File: src/rtl/scntl_to_simd_regfile_tx.sv
// Moves streamingOps stOp result words into consecutive SIMD regfile registers
// through a small FIFO. Defining SCNTL_TX_WORD_COUNT_EN adds the rf_word_count output.
module scntl_to_simd_regfile_tx #(
   parameter int DATA_W     = 32,
   parameter int FIFO_DEPTH = 4,
   parameter int REG_ADDR_W = 5
) (
   input  logic                  clk,
   input  logic                  reset_poweron,
   input  logic                  cfg_start,
   input  logic [REG_ADDR_W-1:0] cfg_base_addr,
   input  logic                  res_valid,
   output logic                  res_ready,
   input  logic [DATA_W-1:0]     res_data,
   input  logic                  res_last,
   output logic                  rf_wr_valid,
   input  logic                  rf_wr_ready,
   output logic [REG_ADDR_W-1:0] rf_wr_addr,
   output logic [DATA_W-1:0]     rf_wr_data,
   output logic                  rf_complete,
   output logic                  busy
`ifdef SCNTL_TX_WORD_COUNT_EN
   ,
   output logic [REG_ADDR_W:0]   rf_word_count
`endif
);

   localparam int PTR_W = (FIFO_DEPTH > 1) ? $clog2(FIFO_DEPTH) : 1;
   localparam logic [PTR_W:0]   DEPTH_C = (PTR_W+1)'(FIFO_DEPTH);
   localparam logic [PTR_W-1:0] LAST_C  = PTR_W'(FIFO_DEPTH - 1);

   localparam logic [1:0] ST_IDLE = 2'd0;
   localparam logic [1:0] ST_XFER = 2'd1;
   localparam logic [1:0] ST_DONE = 2'd2;

   logic [1:0]            state;
   logic [DATA_W-1:0]     fifo_data [FIFO_DEPTH];
   logic                  fifo_last [FIFO_DEPTH];
   logic [PTR_W-1:0]      rd_ptr;
   logic [PTR_W-1:0]      wr_ptr;
   logic [PTR_W:0]        count;
   logic                  last_seen;
   logic [REG_ADDR_W-1:0] addr_ptr;
   logic                  fifo_full;
   logic                  fifo_empty;
   logic                  push;
   logic                  pop;
   logic                  head_last;

   function automatic logic [PTR_W-1:0] ptr_inc(input logic [PTR_W-1:0] p);
      return (p == LAST_C) ? '0 : p + 1'b1;
   endfunction

   assign fifo_full   = (count == DEPTH_C);
   assign fifo_empty  = (count == '0);
   assign res_ready   = (state == ST_XFER) && !fifo_full && !last_seen;
   assign push        = res_valid && res_ready;
   assign rf_wr_valid = !fifo_empty;
   assign pop         = rf_wr_valid && rf_wr_ready;
   assign head_last   = fifo_last[rd_ptr];
   // Stale FIFO storage is never exposed: the data bus reads zero while empty.
   assign rf_wr_data  = fifo_empty ? '0 : fifo_data[rd_ptr];
   assign rf_wr_addr  = addr_ptr;
   assign rf_complete = (state == ST_DONE);
   assign busy        = (state != ST_IDLE);

   always_ff @(posedge clk) begin
      if (push) begin
         fifo_data[wr_ptr] <= res_data;
         fifo_last[wr_ptr] <= res_last;
      end
   end

   always_ff @(posedge clk or negedge reset_poweron) begin
      if (!reset_poweron) begin
         rd_ptr <= '0;
         wr_ptr <= '0;
         count  <= '0;
      end else begin
         if (push) wr_ptr <= ptr_inc(wr_ptr);
         if (pop)  rd_ptr <= ptr_inc(rd_ptr);
         case ({push, pop})
            2'b10:   count <= count + 1'b1;
            2'b01:   count <= count - 1'b1;
            default: count <= count;
         endcase
      end
   end

   // Once the last-flagged word is in, intake stays closed until the next start.
   always_ff @(posedge clk or negedge reset_poweron) begin
      if (!reset_poweron) begin
         state     <= ST_IDLE;
         last_seen <= 1'b0;
         addr_ptr  <= '0;
      end else begin
         case (state)
            ST_IDLE: begin
               if (cfg_start) begin
                  addr_ptr  <= cfg_base_addr;
                  last_seen <= 1'b0;
                  state     <= ST_XFER;
               end
            end
            ST_XFER: begin
               if (push && res_last) last_seen <= 1'b1;
               if (pop && head_last) state <= ST_DONE;
               if (pop) addr_ptr <= addr_ptr + 1'b1;
            end
            ST_DONE: begin
               state <= ST_IDLE;
            end
            default: begin
               state <= ST_IDLE;
            end
         endcase
      end
   end

`ifdef SCNTL_TX_WORD_COUNT_EN
   always_ff @(posedge clk or negedge reset_poweron) begin
      if (!reset_poweron) begin
         rf_word_count <= '0;
      end else if (state == ST_IDLE && cfg_start) begin
         rf_word_count <= '0;
      end else if (pop && rf_word_count != '1) begin
         rf_word_count <= rf_word_count + 1'b1;
      end
   end
`endif

endmodule

File: config.mk
export PLATFORM = ihp-sg13g2
export DESIGN_NAME = scntl_to_simd_regfile_tx
export DESIGN_NICKNAME = d
export VERILOG_FILES = /design/src/rtl/scntl_to_simd_regfile_tx.sv
export SDC_FILE = /design/constraint.sdc
export NUM_CORES = 1
export LEC_CHECK = 0
export ABC_AREA = 1
export BUFFER_PORTS_ARGS = -buffer_cell sg13g2_buf_1
export CELL_PAD_IN_SITES_DETAIL_PLACEMENT = 1
export CELL_PAD_IN_SITES_GLOBAL_PLACEMENT = 1
export CORE_ASPECT_RATIO = 1.1
export CORE_MARGIN = 24
export CORE_UTILIZATION = 45
export CTS_BUF_LIST = sg13g2_buf_16
export CTS_CLUSTER_SIZE = 8
export DETAILED_ROUTE_END_ITERATION = 6
export GPL_TIMING_DRIVEN = 0
export HOLD_SLACK_MARGIN = 0.06
export PLACE_DENSITY = 0.85
export SETUP_SLACK_MARGIN = 0.4
export SLEW_MARGIN = 15
export SYNTH_ARGS = -nofsm -noshare
export SYNTH_HDL_FRONTEND = slang
export SYNTH_SLANG_ARGS = --single-unit
File: constraint.sdc
create_clock -name clk -period 1.21 [get_ports clk]
set_input_delay 0.0605 -clock clk [delete_from_list [all_inputs] [get_ports clk]]
set_output_delay 0.0605 -clock clk [all_outputs]
set_load 0.05 [all_outputs]
==> metrics.md, run 1 <==
| Metric | Value |
|---|---|
| IO Count | `84` |
| First DRT Iteration DRCs | `795` |
| Total congestion overflow | `0` |
| H-tree levels | `5` |
| Placed Cells | `1093` |
| Root Driver | `buf_16` |
| Clock buffer count from CTS | `49` |
| Diodes inserted | `0` |
| Post-Syn Instances | `824` |
| Net Sw Frac | `0.3467` |
| Die Wd | `213.1 um` |
| Wire per inst | `48.80 um` |
| Compound-cell area share of the yosys netlist | `0.1639` |
| GP Congestion | `0.5134` |
| Combinational family with the most area after synthesis | `simple AND/OR/NAND/NOR gates` |
| Max Clock Skew | `21.68 ps` |
| Worst-Margin Slew | `327.4 ps` |
| Simple-Gate Fraction of Synth Area | `0.1744` |
| Top cells by area, synth | `dfrbpq_1, o21ai_1, nand2_1, buf_16, a21oi_1` |
| Ys flop type | `dfrbpq_1` |
| Clock tree buffer depth | `3` |
| Fin crit share | `1.449` |
| Fmax achieved | `570.3 MHz` |
| Largest area contributor in the netlist | `dfrbpq_1` |
| Via-per-instance ratio | `7.144` |
| Minimum clock period | `1753 ps` |
| Post-route DRC violation count | `0` |
| Slew HR | `0.8694` |
| Synth top area share | `0.5337` |
| Pre-CTS WS | `-659.8 ps` |
| Final setup vio count | `165` |
| Syn Area/Cell | `16.38 um^2` |
| Post-route setup slack | `-543.4 ps` |
| Layout area overhead | `75.37%` |
| Nets | `1327` |
| XOR/XNOR Fraction of Synth Area | `0.005379` |
| Post-synthesis mux area share | `0.001345` |
| First-pass GRT wire length | `75.12 mm` |
| Metal3 wire length | `23.36 mm` |
| DIE HEIGHT | `229.6 um` |
| Die ar. | `48930 um^2` |
| Hold WS | `178.5 ps` |
| Vias | `9252` |
| Internal | `23.64 mW` |
| Max-fanout violation count | `1` |
| DRT antenna net count | `0` |
| Final hold vios | `0` |
| Max-cap violation count | `0` |
| Syn. warnings | `1` |
| Final HPWL DP | `25.15 mm` |
| Core region area | `29250 um^2` |
| Pwr dens | `1529 nW/um^2` |
| CP required | `1310 ps` |
| CTS sink cnt | `147` |
| Total power | `36.19 mW` |
| Post-synthesis register bit count | `147` |
| RSZ-0062 raised after global routing | `true` |
| Post-synth cell types | `27` |
| Final Max Tran Viols | `0` |
| Setup crit end kind | `flop` |
| Outcome | `complete, but fails checks` |
| Tapcells | `0` |
| Sw Pwr | `12.55 mW` |
| Peak VDD IR | `25560 uV` |
| Pre-Repair DR Iteration Count | `5` |
| Setup Crit Path Kind | `flop to flop` |
| Port Buffers | `83` |
| Initial antenna violation count | `0` |
| Row count | `47` |
| Mapped Area | `13490 um^2` |
| Post-synthesis sequential area ratio | `0.5337` |
| Violated checks | `max-fanout violations, negative setup slack` |
| Largest net degree at the start of global routing | `17` |
| Worst-skew pair later-pin latency | `310 ps` |
| Clk slew on worst S/H paths | `20 ps` |
| Routed Metal4 length | `8.792 mm` |
| Static Leak | `479.8 nW` |
| Startpoint types | `flop` |
| Layout cell share with drive strength beyond 1 | `0.2903` |
| Comb power frac | `0.466` |
| GRT Overall Usage | `0.1426` |
| Starting Density | `0.4613` |
| Vias in the first global route | `8570` |
| Clock power share | `0.232` |
| Part of the power in registers | `0.301` |
| CTS tree | `done` |
| WP data arrival | `1850 ps` |
| Final wirelength | `63.20 mm` |
| Fin cells | `1295` |
| Crit Path Max Fanout | `8` |
| Wire length on Metal2 | `30.71 mm` |
| Setup Total Neg Slack | `-48040 ps` |
| R2R cell count | `11` |
| Hold WC Path Type | `primary input to flop` |
| Hold Path Stages | `5` |
-- worst max-delay path, stage by stage (launching register included) --
cell and delay, ps:
dfrbpq_1 210, nor3_2 140, nand2_2 90, nor2b_2 170, buf_1 120, nand3_1 120
buf_4 130, buf_16 80, buf_16 90, buf_16 80, buf_16 80, o21ai_1 240
-- stage by stage --
stage	util	cell area (um^2)
final	0.8090	23660
after global routing	0.8090	23660
after CTS	0.7648	22370
after detailed placement	0.5417	15840
after global placement	0.5280	15440
after floorplan	-	14840
-- cells in the final DEF, fill, tap and decap left out, types with 21 or more instances in the layout --
master	instances
buf_2	21
buf_1	86
nand2_2	45
buf_16	136
nand2_1	107
nand3_1	47
tiehi	132
a21oi_1	25
o21ai_1	171
dfrbpq_1	141
dlygate4sd3_1	39
nand2b_1	65
a21oi_2	46
inv_1	89
buf_8	84
-- layer usage --
metal   track usage  up-vias  share of wire
Metal1            -     3615              -
Metal2       0.3817     4700           0.49
Metal3       0.1965      904           0.37
Metal4      0.01537       33           0.14
Metal5            0        -         0.0053
-- power groups by stage --
stage,clock network [mW],logic (mW),registers [mW]
floorplan,0,6.48,10.4
global placement,0,8.49,10.4
detailed placement,0,9.08,10.4
CTS,8.04,14.0,10.4
global route,8.61,17.5,11.0
finish,8.41,16.9,10.9
-- flip-flops by register name, summed over array words and instances (netlist names) --
signal and count:
rd_ptr 2, fifo_data 128, last_seen 1, wr_ptr 2
count 3, fifo_last 4, state 2, rf_wr_addr 5
-- worst paths after layout --
path / slack, ps / to / startpoint
setup reg to reg: -540 / fifo_data[3][10] / last_seen
hold / removal: 180 / count[2] / rf_wr_ready
max in group asynchronous: 550 / rd_ptr[1] / reset_poweron
min in group asynchronous: 270 / rf_wr_addr[0] / reset_poweron
hold reg to reg: 310 / fifo_data[1][28] / fifo_data[1][28]
setup / recovery: -540 / fifo_data[3][10] / last_seen
-- synth_stat cells (4+ instances only) --
cell type,number
nand2_2,12
xnor2_1,4
buf_16,16
inv_1,81
nand3_1,47
dfrbpq_1,147
buf_1,23
o21ai_1,171
buf_4,14
a21oi_1,70
nor2_1,12
nand2b_1,68
nand2_1,140
-- timing repair --
action                                  CTS  global route
hold buffers                             39             0
setup buffers                            62            39
endpoints found under the hold margin   135             0
pin swaps                                87            63
gates resized for setup                 394           110
endpoints found under the setup margin  183           187
-- layout make-up --
| class | count | area, um^2 |
|---|---|---|
| clock buffers | 49 | 2223 |
| plain buffers | 58 | 1805 |
| clock inverters | 13 | 70.76 |
| inverters | 83 | 482.6 |
| multi-input cells | 535 | 5062 |
| repair buffers | 278 | 5850 |
| flip-flops and latches | 147 | 7212 |
| fillers | 1530 | 5587 |
| tie cells | 132 | 958.0 |
-- kinds of logic after synthesis --
kind of cell | after synthesis
multiplexers | 1
AO/OA/AOI/OAI | 243
flip-flops | 147
XOR/XNOR | 5
other | 1
AND/OR/NAND/NOR | 286
buffers and inverters | 141
No activity file was read; power rests on OpenSTA's default activity.
==> run 2, diff against run 1 <==
--- a/config.mk
+++ b/config.mk
@@ -7,8 +7,6 @@
 export LEC_CHECK = 0
 export ABC_AREA = 1
 export BUFFER_PORTS_ARGS = -buffer_cell sg13g2_buf_1
-export CELL_PAD_IN_SITES_DETAIL_PLACEMENT = 1
-export CELL_PAD_IN_SITES_GLOBAL_PLACEMENT = 1
 export CORE_ASPECT_RATIO = 1.1
 export CORE_MARGIN = 24
 export CORE_UTILIZATION = 45
@@ -17,7 +15,7 @@
 export DETAILED_ROUTE_END_ITERATION = 6
 export GPL_TIMING_DRIVEN = 0
 export HOLD_SLACK_MARGIN = 0.06
-export PLACE_DENSITY = 0.85
+export PLACE_DENSITY = 0.71
 export SETUP_SLACK_MARGIN = 0.4
 export SLEW_MARGIN = 15
 export SYNTH_ARGS = -nofsm -noshare
==> metrics.md, run 2 (synthesis gave the netlist of run 1 again) <==
| Metric | Value |
|---|---|
| Wire per inst | `37.61 um (was 48.80 um)` |
| CP max stage cell | `dfrbpq_2 (was o21ai_1)` |
| Setup Crit Path Kind | `flop to flop (unchanged)` |
| Reg with most FFs | `fifo_data (unchanged)` |
| Diodes inserted | `0 (unchanged)` |
| Vias | `8366 (was 9252)` |
| Max-fanout violation count | `1 (unchanged)` |
| Crit Path Max Fanout | `8 (unchanged)` |
| Pwr dens | `1473 nW/um^2 (was 1529 nW/um^2)` |
| CP required | `1320 ps (was 1310 ps)` |
| Root Driver | `buf_16 (unchanged)` |
| Pre-Repair DR Iteration Count | `5 (unchanged)` |
| Post-route setup slack | `-254.7 ps (was -543.4 ps)` |
| Minimum clock period | `1465 ps (was 1753 ps)` |
| Clock buffer count from CTS | `49 (unchanged)` |
| DRT antenna net count | `0 (unchanged)` |
| Final HPWL DP | `23.11 mm (was 25.15 mm)` |
| Slew HR | `0.8780 (was 0.8694)` |
| First DRT Iteration DRCs | `730 (was 795)` |
| Max FFs per register | `128 (unchanged)` |
| Post-route DRC violation count | `0 (unchanged)` |
| Final Max Tran Viols | `0 (unchanged)` |
| Most common cell after layout, fill and taps aside | `o21ai_1 (unchanged)` |
| Port Buffers | `83 (unchanged)` |
| Startpoint types | `flop (unchanged)` |
| Static Leak | `712.3 nW (was 479.8 nW)` |
| Vias in the first global route | `7603 (was 8570)` |
| Initial antenna violation count | `0 (unchanged)` |
| Layout Utilization | `0.7901 (was 0.8090)` |
| Nets | `1324 (was 1327)` |
| Max Clock Skew | `8.749 ps (was 21.68 ps)` |
| Worst-Margin Slew | `305.9 ps (was 327.4 ps)` |
| Core region area | `29250 um^2 (unchanged)` |
| Critical Path Max Stage Delay | `200 ps (was 240 ps)` |
| Critical path, cell by cell | `inv_4, nor3_2, nand2_2, nor2b_2, nand3_1, buf_4, buf_16, buf_16, buf_16, buf_16, o21ai_1 (was nor3_2, nand2_2, nor2b_2, buf_1, nand3_1, buf_4, buf_16, buf_16, buf_16, buf_16, o21ai_1)` |
| H-tree levels | `5 (unchanged)` |
| Tapcells | `0 (unchanged)` |
| RSZ-0062 raised after global routing | `true (unchanged)` |
| Die Wd | `213.1 um (unchanged)` |
| GP Congestion | `0.5173 (was 0.5134)` |
| Pre-CTS WS | `-686.6 ps (was -659.8 ps)` |
| DIE HEIGHT | `229.6 um (unchanged)` |
| First-pass GRT wire length | `61.16 mm (was 75.12 mm)` |
| Peak VDD IR | `40030 uV (was 25560 uV)` |
| Outcome | `complete, but fails checks (unchanged)` |
| Via-per-instance ratio | `6.475 (was 7.144)` |
| Max-cap violation count | `0 (unchanged)` |
| Die ar. | `48930 um^2 (unchanged)` |
| Final setup vio count | `171 (was 165)` |
| Clock tree buffer depth | `3 (unchanged)` |
| IO Count | `84 (unchanged)` |
| Starting Density | `0.4613 (unchanged)` |
| Cell repeated most along the worst path | `buf_16 (unchanged)` |
| Final wirelength | `48.59 mm (was 63.20 mm)` |
| Layout cell share with drive strength beyond 1 | `0.2910 (was 0.2903)` |
| Setup crit end kind | `flop (unchanged)` |
| Total congestion overflow | `0 (unchanged)` |
| Hold WS | `162.3 ps (was 178.5 ps)` |
| WP data arrival | `1580 ps (was 1850 ps)` |
| Clk slew on worst S/H paths | `20 ps (about the same)` |
| Largest net degree at the start of global routing | `17 (unchanged)` |
| Fillers | `887 (was 1530)` |
| Row count | `47 (unchanged)` |
| Commonest non-fill, non-tap cells in the layout | `o21ai_1, dfrbpq_1, tiehi (was o21ai_1, dfrbpq_1, buf_16)` |
| CTS tree | `done (unchanged)` |
| Largest delay contributor family on the critical path | `buffers and inverters (unchanged)` |
| GRT Overall Usage | `0.1142 (was 0.1426)` |
| Final hold vios | `0 (unchanged)` |
| Worst Path Buf+Inv | `6 (unchanged)` |
| Violated checks | `max-fanout violations, negative setup slack (unchanged)` |
| Fmax achieved | `682.7 MHz (was 570.3 MHz)` |
| Hold WC Path Type | `primary input to flop (unchanged)` |
| Worst-skew pair later-pin latency | `290 ps (was 310 ps)` |
| CTS sink cnt | `147 (unchanged)` |
| Fin crit share | `1.210 (was 1.449)` |
| Layout area overhead | `71.28% (was 75.37%)` |
| Total power | `34.04 mW (was 36.19 mW)` |
| Flop-to-flop setup slack | `-250 ps (was -540 ps)` |
-- run 2: changes by cell type in the layout (fill, tap and decap cells not counted), moves of 3 or more --
| cell | delta |
|---|---|
| buf_2 | +8 |
| buf_8 | -7 |
| nand2_1 | -5 |
| buf_16 | -13 |
| nand2b_2 | -3 |
| nor2_1 | -3 |
| nand2_2 | +5 |
| buf_4 | +8 |
| nor2_2 | +3 |
| nand2b_1 | +3 |
-- run 2: report_power, final --
part	internal, mW	switching (mW)	total, mW
logic	7.35	7.83	15.2
clock network	5.89	2.26	8.16
registers	9.67	1.03	10.7
total	22.9	11.1	34.0
-- run 2: layer usage --
layer	wire length (um)	vias to the layer above	track usage
Metal5	233	-	0
Metal4	6410	27	0.01273
Metal3	17700	713	0.1510
Metal2	24240	4004	0.3137
Metal1	-	3622	-
-- run 2: final cells by class --
type / instances / area, um^2 / area share
tie: 132 / 958.0 / 0.04145
inverter: 83 / 480.8 / 0.02080
clock buffer: 49 / 2223 / 0.09617
sequential: 147 / 7214 / 0.3121
clock inverter: 13 / 70.76 / 0.003062
multi-input combinational: 535 / 5069 / 0.2193
buffer: 58 / 1615 / 0.06987
timing repair buffer: 275 / 5481 / 0.2372
-- run 2: worst paths after layout --
kind	from	endpoint	depth (start not counted)
max	state[0]	fifo_data[2][27]	11
min	rf_wr_ready	count[0]	5
max reg2reg	state[0]	fifo_data[2][27]	11
min reg2reg	fifo_data[1][15]	fifo_data[1][15]	2
max in group asynchronous	reset_poweron	rd_ptr[1]	3
min in group asynchronous	reset_poweron	state[0]	2
-- run 2: repair_timing --
item / 4_1_cts / 5_1_grt
setup endpoints to repair: 183 / 188
hold buffers: 39 / 0
pin swaps: 78 / 51
gates resized for setup: 367 / 99
setup buffers: 73 / 25
endpoints found under the hold margin: 139 / 0
gates cloned: 0 / 0
-- run 2: tightest hold or removal path, cell delays in order --
cell and delay, ps:
buf_1 90, nor2b_1 110, nand2_2 60, nand2_2 50
xor2_1 50
-- run 2: through the flow --
step	TNS [ps]	instance area, um^2	cells
after global placement	0	15440	1038
after CTS	-10500	22090	1267
after floorplan	0	14840	955
final	-23650	23110	1292
after global routing	-35870	23110	1292
after detailed placement	-77420	15840	1093
